<file path="src/rtl/fetch_ctrl.sv">
// Instruction-fetch controller: drives imem, buffers {pc, instr} in a prefetch queue.
// Define FETCH_PERF_EN to add the perf_fetched / perf_stall counters.
module fetch_ctrl #(
   parameter int unsigned DEPTH    = 4,
   parameter logic [31:0] RESET_PC = 32'h0000_0000
) (
   input  logic        clk,
   input  logic        reset,
   output logic [31:0] imem_addr,
   input  logic [31:0] imem_instr,
   output logic        out_valid,
   input  logic        out_ready,
   output logic [31:0] out_instr,
   output logic [31:0] out_pc,
   input  logic        redirect_valid,
   input  logic [31:0] redirect_pc,
   input  logic        halt_req,
   output logic        halted
`ifdef FETCH_PERF_EN
   ,
   output logic [31:0] perf_fetched,
   output logic [31:0] perf_stall
`endif
);

   localparam int unsigned AW = $clog2(DEPTH);
   localparam int unsigned CW = AW + 1;
   localparam logic [CW-1:0] FULL_CNT = CW'(DEPTH);

   typedef enum logic [1:0] {
      S_BOOT,
      S_FETCH,
      S_HALT
   } state_t;

   state_t        state;
   state_t        state_nxt;
   logic [31:0]   fetch_pc;
   logic [AW-1:0] rd_ptr;
   logic [AW-1:0] wr_ptr;
   logic [CW-1:0] count;
   logic [31:0]   q_pc    [DEPTH];
   logic [31:0]   q_instr [DEPTH];
   logic          full;
   logic          pop;
   logic          push;
   logic          unused_bits;

   assign unused_bits = ^redirect_pc[1:0];

   assign full      = (count == FULL_CNT);
   assign out_valid = (count != '0);
   // A head taken during a redirect is squashed, so it never advances the queue.
   assign pop       = out_valid & out_ready & ~redirect_valid;
   assign imem_addr = fetch_pc;
   assign out_pc    = q_pc[rd_ptr];
   assign out_instr = q_instr[rd_ptr];
   assign halted    = (state == S_HALT);

   always_comb begin
      state_nxt = state;
      push      = 1'b0;
      unique case (state)
         S_BOOT:  state_nxt = S_FETCH;
         S_FETCH: begin
            push = ~redirect_valid & (~full | pop);
            if (halt_req) state_nxt = S_HALT;
         end
         S_HALT:  state_nxt = S_HALT;
         default: state_nxt = S_BOOT;
      endcase
      if (redirect_valid) state_nxt = S_FETCH;
   end

   always_ff @(posedge clk or posedge reset) begin
      if (reset) begin
         state    <= S_BOOT;
         fetch_pc <= {RESET_PC[31:2], 2'b00};
         rd_ptr   <= '0;
         wr_ptr   <= '0;
         count    <= '0;
         for (int i = 0; i < DEPTH; i++) begin
            q_pc[i]    <= '0;
            q_instr[i] <= '0;
         end
      end else begin
         state <= state_nxt;
         if (redirect_valid) begin
            fetch_pc <= {redirect_pc[31:2], 2'b00};
            rd_ptr   <= '0;
            wr_ptr   <= '0;
            count    <= '0;
         end else begin
            if (push) begin
               q_pc[wr_ptr]    <= fetch_pc;
               q_instr[wr_ptr] <= imem_instr;
               wr_ptr          <= wr_ptr + 1'b1;
               fetch_pc        <= fetch_pc + 32'd4;
            end
            if (pop) rd_ptr <= rd_ptr + 1'b1;
            if (push && !pop) count <= count + 1'b1;
            else if (pop && !push) count <= count - 1'b1;
         end
      end
   end

`ifdef FETCH_PERF_EN
   always_ff @(posedge clk or posedge reset) begin
      if (reset) begin
         perf_fetched <= '0;
         perf_stall   <= '0;
      end else begin
         if (push) perf_fetched <= perf_fetched + 32'd1;
         if (state == S_FETCH && full && !pop)
            perf_stall <= perf_stall + 32'd1;
      end
   end
`endif

endmodule
</file>
<file path="config.mk">
export PLATFORM = asap7
export DESIGN_NAME = fetch_ctrl
export DESIGN_NICKNAME = d
export VERILOG_FILES = /design/src/rtl/fetch_ctrl.sv
export SDC_FILE = /design/constraint.sdc
export NUM_CORES = 1
export LEC_CHECK = 0
export ABC_AREA = 1
export BUFFER_PORTS_ARGS = -buffer_cell BUFx3_ASAP7_75t_R
export CAP_MARGIN = 20
export CORE_UTILIZATION = 59
export CORNER = BC
export DETAILED_ROUTE_END_ITERATION = 6
export MAX_ROUTING_LAYER = M5
export PLACE_DENSITY = 0.93
export SYNTH_ARGS = -nofsm -noshare
export SYNTH_HDL_FRONTEND = slang
export SYNTH_SLANG_ARGS = --single-unit
</file>
<file path="constraint.sdc">
# times in ps, capacitances in fF
create_clock -name clk -period 720 [get_ports clk]
set_clock_uncertainty 15 [all_clocks]
set_input_delay 108 -clock clk [delete_from_list [all_inputs] [get_ports clk]]
set_output_delay 108 -clock clk [all_outputs]
set_load 3 [all_outputs]
</file>
# ---- Word-level counts from Yosys, hierarchy flattened
# Cells that the tools add are included.
dict set report op_classes {
  n_addsub 5
  order_cmp 3
  eq_ne 4
  mux 23
  bitwise 8
  n_reduce_logical 11
}
# cell n
set ops {}
lappend ops {{bitwise mux 128 bit} 2}
lappend ops {{two-way mux 32 bit} 7}
lappend ops {{binary-select mux 32 bit (select 2 bit)} 2}
lappend ops {{demux 32 bit (select 2 bit)} 1}
lappend ops {{adder 32 x 3 -> 32 bit (second input constant)} 1}
lappend ops {{two-way mux 2 bit} 6}
lappend ops {{two-way mux 3 bit} 3}
lappend ops {{>= comparator 3 bit (second input constant)} 2}
lappend ops {{NOT 2 -> 3 bit} 2}
lappend ops {{one-hot mux 2 bit (3 select lines)} 1}
lappend ops {{nonzero test 3 bit} 2}
lappend ops {{adder 2 x 1 -> 2 bit (second input constant)} 2}
lappend ops {{nonzero test 2 bit} 2}
lappend ops {{adder 3 x 1 -> 3 bit (second input constant)} 1}
lappend ops {{bitwise AND 1 bit} 3}
lappend ops {{equality test 3 bit (second input constant)} 1}
lappend ops {{logical AND 1 bit} 3}
lappend ops {{< comparator 3 x 1 -> 1 bit (second input constant)} 1}
lappend ops {{inequality test 3 bit (second input constant)} 1}
lappend ops {{subtractor 3 x 1 -> 3 bit (second input constant)} 1}
lappend ops {{equality test 2 x 1 -> 1 bit (second input constant)} 1}
lappend ops {{equality test 2 bit (second input constant)} 1}
lappend ops {{zero test 1 bit} 2}
lappend ops {{zero test 2 bit} 1}
lappend ops {{4 further kinds} 5}
dict set report totals {
  regBits 297
}

# ---- Logic depth before layout (Yosys ltp)
# Gate-level depths: netlist of run 1.
dict set report depth {
  depth_word 11
  mapped_depth 8
  depth_no_buf 8
}

# ---- Worst setup path after synthesis of run 1
# OpenSTA, ideal clock, no wires.
dict set report synth_timing {
  path_type {input to register}
  from {input redirect_valid}
  to {register q_pc[95] in the netlist's numbering}
  setup_ps 14.7
  t_arrival_ps 246.4
  setup_slack_ps 443.9
  cell_stages 8
  path_buffers 2
  cell_sequence {BUFx4f -> NOR3x1 -> OAI21x1 -> NOR2x2 -> NAND2x2 -> BUFx2 -> NAND2x1 -> OA21x2}
}
dict set report synth_via {
  elab_chain_cells 6
}
# item line_no
set synth_rtl {}
lappend synth_rtl {{start, declared} 15} ;# input logic redirect_valid,
lappend synth_rtl {{NOT 1 bit (no source line) (*)} n/a}
lappend synth_rtl {{bitwise AND 1 bit} 54} ;# assign pop = out_valid & out_ready & ~redirect_valid;
lappend synth_rtl {{OR 1 bit} 66} ;# push = ~redirect_valid & (~full | pop);
lappend synth_rtl {{bitwise AND 1 bit} 66}
lappend synth_rtl {{two-way mux 1 bit} 63} ;# unique case (state)
lappend synth_rtl {{AND reduction 2 bit (no source line) (*)} n/a}
lappend synth_rtl {{end signal, assigned by index} 95} ;# q_pc[wr_ptr] <= fetch_pc;
lappend synth_rtl {{end, declared} 42} ;# logic [31:0] q_pc [DEPTH];
# Every way passes the cells marked *; elsewhere a longest branch is shown, timed or not.
# A chain may end at the register's enable or synchronous reset.

# ---- Worst setup path in the final report of run 1
dict set report layout_timing {
  from {register rd_ptr[1]}
  to {output out_instr[10]}
}
dict set report layout_via {
  elab_chain_cells 4
}
# item line_no
set layout_rtl {}
lappend layout_rtl {{start, declared} 39} ;# logic [AW-1:0] rd_ptr;
lappend layout_rtl {{start signal, assigned} 100} ;# if (pop) rd_ptr <= rd_ptr + 1'b1;
lappend layout_rtl {{NOT 2 -> 3 bit (implied by the code)} 57} ;# assign out_instr = q_instr[rd_ptr];
lappend layout_rtl {{binary-select mux 32 bit (select 2 bit)} 57}
lappend layout_rtl {{two-way mux 32 bit (implied by the code) (2 in series)} 57}
lappend layout_rtl {{end, declared} 13} ;# output logic [31:0] out_instr,
# Every way passes these cells. The select of a mux whose other input is x is not followed.

==> results of run 1 <==
-- final cells by class --
| type | count | area (µm²) | area share (%) |
|---|---|---|---|
| clock buffers | 55 | 8.41 | 3.34 |
| multi-input cells | 1028 | 98.7 | 39.2 |
| repair buffers | 176 | 16.4 | 6.51 |
| flip-flops and latches | 287 | 109 | 43.2 |
| clock inverters | 1 | 0.0729 | 0.0290 |
| inverters | 52 | 2.39 | 0.950 |
| tie cells | 291 | 12.7 | 5.06 |
| well taps | 142 | 4.14 | 1.65 |
-- power groups by stage --
stage | clock, µW | sequential (µW) | combinational (µW)
2_1_floorplan | 0 | 1180 | 1030
4_1_cts | 502 | 1170 | 1280
5_1_grt | 523 | 1180 | 1330
3_3_place_gp | 0 | 1170 | 1250
3_5_place_dp | 0 | 1180 | 1270
6_report | 500 | 1170 | 1280
-- metal layers --
metal | global-route usage [%] | vias up
M4 | 2.52 | 125
M3 | 24.5 | 1148
M7 | - | -
M6 | - | 0
M5 | 2.18 | 0
M1 | - | 5419
M2 | 29.0 | 8237
-- cell usage after synthesis (5+ instances only) --
| cell type | instances | area share [%] |
|---|---|---|
| NAND3x1 | 5 | 0.36 |
| AND3x1 | 7 | 0.28 |
| NAND2x1 | 349 | 14 |
| INVx1 | 48 | 0.95 |
| BUFx3 | 24 | 0.95 |
| BUFx2 | 54 | 1.8 |
| AOI22x1 | 25 | 1.7 |
| AO21x1 | 260 | 10 |
| AND2x2 | 10 | 0.40 |
| XOR2x2 | 14 | 1.0 |
| DFFASRHQNx1 | 287 | 49 |
| OAI21x1 | 45 | 2.4 |
| NOR2x1 | 42 | 1.7 |
| OA21x2 | 252 | 12 |
| NAND2x2 | 5 | 0.33 |
| BUFx6f | 26 | 1.7 |
-- registers in the layout (all words and copies together), names as in the netlist --
name / flops
q_instr: 128
q_pc: 120
imem_addr: 30
count: 3
rd_ptr: 2
state: 2
wr_ptr: 2
-- worst paths after layout --
check                      startpoint  slack (ps)       endpoint  cells after the start
setup / recovery            rd_ptr[1]         220  out_instr[10]                      6
hold / removal             q_instr[6]          33     q_instr[6]                      2
setup reg to reg             count[0]         292      q_pc[109]                      6
hold reg to reg            q_instr[6]          33     q_instr[6]                      2
max in group asynchronous       reset         489       q_pc[29]                      4
min in group asynchronous       reset          33    q_instr[32]                      2
-- kinds of logic after synthesis --
| logic type | Yosys count |
|---|---|
| other | 2 |
| AO/OA/AOI/OAI | 590 |
| flip-flops | 287 |
| buffers and inverters | 158 |
| XOR/XNOR | 14 |
| AND/OR/NAND/NOR | 424 |
-- per-stage QoR --
| step | instance area, µm² | utilization [%] | hold slack [ps] | cells | worst slack [ps] |
|---|---|---|---|---|---|
| after detailed placement | 243 | 65.8 | 31.9 | 1976 | 230 |
| final | 252 | 68.1 | 32.7 | 2032 | 220 |
| after global routing | 252 | 68.1 | 29.0 | 2032 | 199 |
| after global placement | 243 | 65.6 | 31.8 | 1974 | 232 |
| after CTS | 252 | 68.1 | 30.7 | 2032 | 217 |
| after floorplan | 233 | - | 31.1 | 1764 | 49.3 |
-- worst max-delay path, delay by kind of cell, from the launching register on --
kind | cells | cell delay (ps)
buf+inv | 3 | 182
flops | 1 | 39
simple gates | 1 | 10
compound gates | 2 | 55
==> results.toml, run 1 <==
[run_status]
outcome = "finished, final reports clean"

[synth]
synth-main-ff-cell = "DFFASRHQNx1"
synthAdderAreaFrac_pct = 0
synth_area_um2 = 220
yosysUniqueCellTypes = 28
ys_async_sr_fraction_pct = 100
synth_compound_area_share_pct = 26.5
ys_warn_count = 1
synth_comb_area_leader = "compound AO/OA/AOI/OAI gates"
ys_seq_elements = 287
synth.avg_cell_area_um2 = 0.149
synthSimpleGateAreaFrac_pct = 17.3
postSynthCellCount = 1475
synthXorXnorAreaFrac_pct = 1.02
seq_area_frac_synth_pct = 49.5

[finish]
nets = 1939
final_cell_mix = "349 x NAND2x1, 287 x DFFASRHQNx1, 287 x TIEHIx1"
drive_gt1_share_pct = 27.7
nFillCells = 1717
layout_commonest_cell = "NAND2x1"
syn2layout_area_growth_pct = 14.4
antennaDiodeCount = 0

[setup_path]
cp.arrival_ps = 377
crit_path_end_kind = "primary output"
max_stage_delay_ps = 107
path_class = "register to primary output"
cp_max_fo = 64
startpoint_type = "register"
worstPathCellList = "BUFx3 > INVx2 > AO21x1 > AO21x1 > NAND2x1 > BUFx3"
crit_required_ps = 597
slowest_stage = "INVx2"

[power]
pwr-share-seq_pct = 39.7
power_leakage_uw = 0.129
p_clk_share_pct = 17.0
pwr_density_cell_mw_per_mm2 = 11700
power.internal_uw = 1960
switching_share_pct = 33.5
netSwitchingPower_uw = 987
combinationalPowerShare_pct = 43.4
vdd_drop_max_mv = 3.15
p_total_uw = 2950

[sta]
fmaxAchievable_mhz = 2000
rsz0062_at_grt = "false"
min_period_ps = 500
worst_pin_slew_ps = 250
post-route-period-util_pct = 69.4
finalMaxSlewViolations = 0
fin_setup_tns_ps = 0
setup_viol = 0
slew_headroom_pct = 21.9
hold_viol = 0

[detailed_routing]
highest_layer = "M5"
vias = 14900
drt_pass1_iterations = 4
final_antenna_net_count = 0
wl_m2_um = 1480
via_per_inst = 7.35
m3_length_um = 2230
wire_per_inst_um = 2.18
routed_wl_um = 4420
drc = 0
first_iter_violations = 345
wl_m4_um = 597

[clock_network]
cts_buffer_depth = 3
cts_tree = "built"
cts-htree-levels = 2
numCtsBuffers = 34
cts.clk_slew.worst_paths_ps = 11
cts_setup_buffers = 0
cts-resized-gates = 0
cts_root_buffer = "BUFx4"
cts.hold.buffers_added = 0
clk_latency_ps = 70
cts.sinks = 287

[hold_path]
min_path_type = "register to register"

[floorplanning]
die_area_um2 = 454
fp.dieW_um = 21.3
io_pins = 167
core_region_area_um2 = 370
initial_core_util_pct = 59.5
rows = 71
die_y_um = 21.3

[grt]
grt_overflow = 0
grt_max_degree = 126
grt_pass1_wl_um = 7180
grt_pass1_vias = 14100
grt_usage_pct = 15.5

[placement]
post-dp-hpwl_um = 2770
place_congestion = 0.586
io_buffer_count = 160

[flow_run]
max-cap-violations = 0
(Power assumes the default switching activity.)
==> run 2, diff against run 1 <==
--- a/config.mk
+++ b/config.mk
@@ -5,7 +5,7 @@
 export SDC_FILE = /design/constraint.sdc
 export NUM_CORES = 1
 export LEC_CHECK = 0
-export ABC_AREA = 1
+export ABC_AREA = 0
 export BUFFER_PORTS_ARGS = -buffer_cell BUFx3_ASAP7_75t_R
 export CAP_MARGIN = 20
 export CORE_UTILIZATION = 59
==> constraint.sdc (replaced) <==
# times in ps, capacitances in fF
create_clock -name clk -period 489 [get_ports clk]
set_clock_uncertainty 15 [all_clocks]
set_input_delay 73.35 -clock clk [delete_from_list [all_inputs] [get_ports clk]]
set_output_delay 73.35 -clock clk [all_outputs]
set_load 3 [all_outputs]
==> results.toml, run 2 <==
[synth]
yosysUniqueCellTypes = 33
ys_top_cells_by_count = "317 x NAND2x1, 287 x DFFASRHQNx1, 251 x OA21x2"
ys_warn_count = 1
postSynthCellCount = 1581
synth-main-ff-cell = "DFFASRHQNx1"
synth_area_um2 = 221
synth.avg_cell_area_um2 = 0.140
netlist.area_leader.share_pct = 49.2
ys_async_sr_fraction_pct = 100
synthTopCellsByArea = "DFFASRHQNx1 49%, NAND2x1 13%, OA21x2 12%, AO21x1 6.5%, OA211x2 3.7%"
yosysTopAreaCell = "DFFASRHQNx1"
seq_area_frac_synth_pct = 49.2
ys_seq_elements = 287
synth.most_common_cell = "NAND2x1"

[sta]
hold_viol = 0
worst_pin_slew_ps = 284
finalMaxSlewViolations = 0
setup_viol = 0
post-route-period-util_pct = 96.3
min_period_ps = 471
fmaxAchievable_mhz = 2120
hold_ws_ps = 1.76
fin_setup_tns_ps = 0
slew_headroom_pct = 11.3
rsz0062_at_grt = "false"

[detailed_routing]
vias = 15700
via_per_inst = 7.23
wire_per_inst_um = 2.02
first_iter_violations = 441
routed_wl_um = 4380
final_antenna_net_count = 0
drt_pass1_iterations = 4
drc = 0

[clock_network]
clk_latency_ps = 72
cts.sinks = 287
numCtsBuffers = 35
cts_root_buffer = "BUFx4"
cts_buffer_depth = 3
cts_tree = "built"
cts.clk_slew.worst_paths_ps = 12
cts-htree-levels = 2
cts-resized-gates = 0

[setup_path]
max_stage_delay_ps = 51
crit_path_end_kind = "primary output"
path_class = "register to primary output"
startpoint_type = "register"
path_delay_family = "buffers and inverters"
cp.arrival_ps = 382
slowest_stage = "DFFASRHQNx1"
cp_max_fo = 128
critPathBufInv = 3
cpMostUsedCell = "BUFx24"
worstPathCellList = "BUFx24 > BUFx24 > NAND2x1 > OA211x2 > AO21x1 > BUFx3"
crit_required_ps = 401

[flow_run]
max-cap-violations = 0

[placement]
place_congestion = 0.590
post-dp-hpwl_um = 2760
io_buffer_count = 160

[hold_path]
min_path_type = "input port to async pin"

[finish]
antennaDiodeCount = 0
top_register = "q_instr"
syn2layout_area_growth_pct = 16.1
layout_commonest_cell = "NAND2x1"
nets = 2070
drive_gt1_share_pct = 30.7
largest_reg_flops = 128
final_cell_mix = "317 x NAND2x1, 287 x DFFASRHQNx1, 287 x TIEHIx1"
utilization_pct = 69.3

[floorplanning]
die_y_um = 21.4
rows = 71
die_area_um2 = 456
io_pins = 167
fp.dieW_um = 21.4
core_region_area_um2 = 371
initial_core_util_pct = 59.7

[power]
pwr_density_cell_mw_per_mm2 = 15800
vdd_drop_max_mv = 3.65
power_leakage_uw = 0.126

[grt]
grt_usage_pct = 15.1
grt_pass1_vias = 14300
grt_overflow = 0
grt_max_degree = 227
grt_pass1_wl_um = 7070

[run_status]
outcome = "finished, final reports clean"
==> run 2: cell types whose count changed in the layout (fill, tap and decap cells not counted), moves of 25 or more <==
cell,previous run,this run
OR3x1,0,28
INVx1,47,169
BUFx2,10,53
NAND2x1,349,317
AOI22x1,25,0
OA211x2,1,70
OAI21x1,45,4
AO21x1,260,164
NOR2x1,42,75
==> run 2: layout make-up <==
| type | instances | area, µm² |
|---|---|---|
| fillers | 1767 | 114 |
| flip-flops and latches | 287 | 109 |
| multi-input cells | 997 | 95.2 |
| repair buffers | 217 | 19.4 |
| tie cells | 291 | 12.7 |
| clock buffers | 57 | 8.46 |
| inverters | 172 | 7.61 |
| well taps | 142 | 4.14 |
| clock inverters | 2 | 0.394 |
==> run 2: through the flow <==
stage                     instances  instance area, µm²  setup slack [ps]  total power, µW
after global placement         2067                 245               140             3280
after CTS                      2132                 254               114             4050
after global routing           2165                 257              18.7             4180
after floorplan                1870                 234               131             2990
final                          2165                 257              18.3             4050
after detailed placement       2067                 245               137             3310
==> run 2: final timing paths <==
path	slack [ps]	depth (start not counted)	end	startpoint
setup / recovery	18	6	out_instr[18]	rd_ptr[1]
hold / removal	2	2	q_instr[125]	reset
setup reg to reg	182	6	q_instr[55]	state[1]
hold reg to reg	33	2	q_pc[127]	q_pc[127]
max in group asynchronous	290	3	q_pc[79]	reset
min in group clk	4	2	q_instr[68]	imem_instr[4]
==> run 2: timing repair <==
item                                   4_1_cts  5_1_grt
endpoints found under the hold margin       10       96
hold buffers                                 6       32
setup buffers                                0        0
==> run 2: kinds of logic (layout without fill, tap and decap cells) <==
group	count (synthesis)	in the layout	share of synthesized area (%)
xor+xnor	1	1	0.0725
simple gates	477	477	19.2
compound gates	519	519	23.7
buf+inv	295	448	7.78
other cells	2	291	0.0395
flops	287	287	49.2
==> run 2: where the power goes <==
part | internal (µW) | total, µW | switching, µW
combinational | 903 | 1600 | 692
sequential | 1400 | 1710 | 309
clock | 432 | 745 | 313
total | 2740 | 4050 | 1310
==> run 2: routing by layer <==
metal / routed length (µm) / track usage [%]
M4: 636 / 2.80
M7: 0 / -
M5: 115 / 2.30
M2: 1430 / 27.6
M3: 2200 / 23.9
M6: 0 / -
==> run 2: worst reg2reg max path, stage delays in order, from the launching register on <==
cell	delay [ps]
DFFASRHQNx1	45
INVx2	12
OR3x1	41
OR4x2	62
BUFx3	51
NAND2x1	47
OA21x2	18
==> run 3, diff against run 2 <==
--- a/config.mk
+++ b/config.mk
@@ -5,9 +5,9 @@
 export SDC_FILE = /design/constraint.sdc
 export NUM_CORES = 1
 export LEC_CHECK = 0
-export ABC_AREA = 0
 export BUFFER_PORTS_ARGS = -buffer_cell BUFx3_ASAP7_75t_R
 export CAP_MARGIN = 20
+export CORE_ASPECT_RATIO = 2
 export CORE_UTILIZATION = 59
 export CORNER = BC
 export DETAILED_ROUTE_END_ITERATION = 6
==> results.toml, run 3 (synthesis results as in run 2) <==
[run_status]
outcome = "finished with violations"
violations = "negative hold slack"

[floorplanning]
rows = 101
io_pins = 167
core_region_area_um2 = 373
die_y_um = 29.4
fp.dieW_um = 15.7
initial_core_util_pct = 59.4
die_area_um2 = 461

[grt]
grt_overflow = 0
grt_usage_pct = 14.7
grt_pass1_vias = 14600
grt_max_degree = 95
grt_pass1_wl_um = 7040

[detailed_routing]
wire_per_inst_um = 2.00
vias = 15300
via_per_inst = 7.10
final_antenna_net_count = 0
drt_pass1_iterations = 4
drc = 0
first_iter_violations = 440
routed_wl_um = 4310

[placement]
place_congestion = 0.613
place_area_um2 = 247
io_buffer_count = 160
post-dp-hpwl_um = 2860
pre_cts_ws_ps = 129

[sta]
finalMaxSlewViolations = 0
slew_headroom_pct = 28.2
setup_viol = 0
hold_viol = 2
fin_setup_tns_ps = 0
layout_setup_ws_ps = 80.8
rsz0062_at_grt = "false"
worst_pin_slew_ps = 230
hold_ws_ps = -1.22
min_period_ps = 408
post-route-period-util_pct = 83.5
fmaxAchievable_mhz = 2450

[clock_network]
cts_buffer_depth = 3
numCtsBuffers = 14
cts.hold.buffers_added = 0
cts_setup_buffers = 0
cts-htree-levels = 1
cts.clk_slew.worst_paths_ps = 20
clk_latency_ps = 65
cts_root_buffer = "BUFx8"
cts.sinks = 287
cts-resized-gates = 0
cts_tree = "built"

[finish]
syn2layout_area_growth_pct = 14.4
top_register = "q_instr"
layout_commonest_cell = "NAND2x1"
utilization_pct = 67.9
largest_reg_flops = 128
antennaDiodeCount = 0
nFillCells = 1739
drive_gt1_share_pct = 28.2
nets = 2015
design_area_um2 = 253
final_cell_mix = "317 x NAND2x1, 287 x DFFASRHQNx1, 287 x TIEHIx1"

[power]
vdd_drop_max_mv = 5.06
pwr_density_cell_mw_per_mm2 = 15400
power_leakage_uw = 0.123

[setup_path]
max_stage_delay_ps = 67
regToRegSetupSlack_ps = 178
worstPathCellList = "BUFx6f > OA211x2 > AO21x1 > BUFx3"
startpoint_type = "register"
cp.arrival_ps = 320
slowest_stage = "DFFASRHQNx1"
crit_required_ps = 401
crit_path_end_kind = "primary output"
cp_max_fo = 94
path_class = "register to primary output"

[flow_run]
max-cap-violations = 0

[hold_path]
min_path_type = "input port to async pin"
run 3: cell count changes in the layout (fill, tap and decap cells not counted), moves of 2 or more:
cell,delta
BUFx8,-28
BUFx6f,+6
BUFx24,-2
INVx5,+2
BUFx4,-5
BUFx16f,+12
BUFx2,-52
run 3: cell type report:
type                    count  area, µm²  share of cell area (%)
clock inverters             4      0.612                   0.242
repair buffers            183       17.0                    6.72
flip-flops and latches    287        109                    43.0
tie cells                 291       12.7                    5.03
inverters                 172       7.61                    3.01
clock buffers              20       5.21                    2.06
well taps                 202       5.89                    2.33
multi-input cells         997       95.2                    37.6
run 3: metal layers:
layer  share of wire [%]  wire length [µm]  GRT usage, %  up-vias
M5                   2.6               110          2.20        0
M2                    32              1370          25.8     8416
M3                    54              2320          25.2     1143
M1                     -                 -             -     5641
M7                     0                 0             -        -
M6                     0                 0             -        0
M4                    12               499          1.71      107
run 3: final timing paths:
path	start	to	cells past startpoint
worst max-delay path	rd_ptr[1]	out_instr[3]	4
worst min-delay path	reset	q_instr[50]	2
worst max register to register	state[1]	q_instr[116]	6
worst min register to register	q_pc[6]	q_pc[6]	2
max in group asynchronous	reset	q_pc[22]	3
min in group clk	imem_instr[1]	q_instr[1]	2
run 3: metrics by stage:
| step | instances | total power (µW) |
|---|---|---|
| after floorplan | 1870 | 2990 |
| after global placement | 2132 | 3280 |
| after detailed placement | 2132 | 3310 |
| after CTS | 2156 | 3910 |
| after global routing | 2156 | 4010 |
| final | 2156 | 3900 |
run 3: worst max-delay path: cells and delay by family, from the launching register on:
kind,cells,cell delay [ps]
AO/OA/AOI/OAI,2,74
buffers and inverters,2,48
flip-flops,1,67
run 3: report_power, final:
group | internal, µW | switching [µW] | total [µW]
clock network | 303 | 300 | 603
registers | 1400 | 310 | 1710
logic | 899 | 688 | 1590
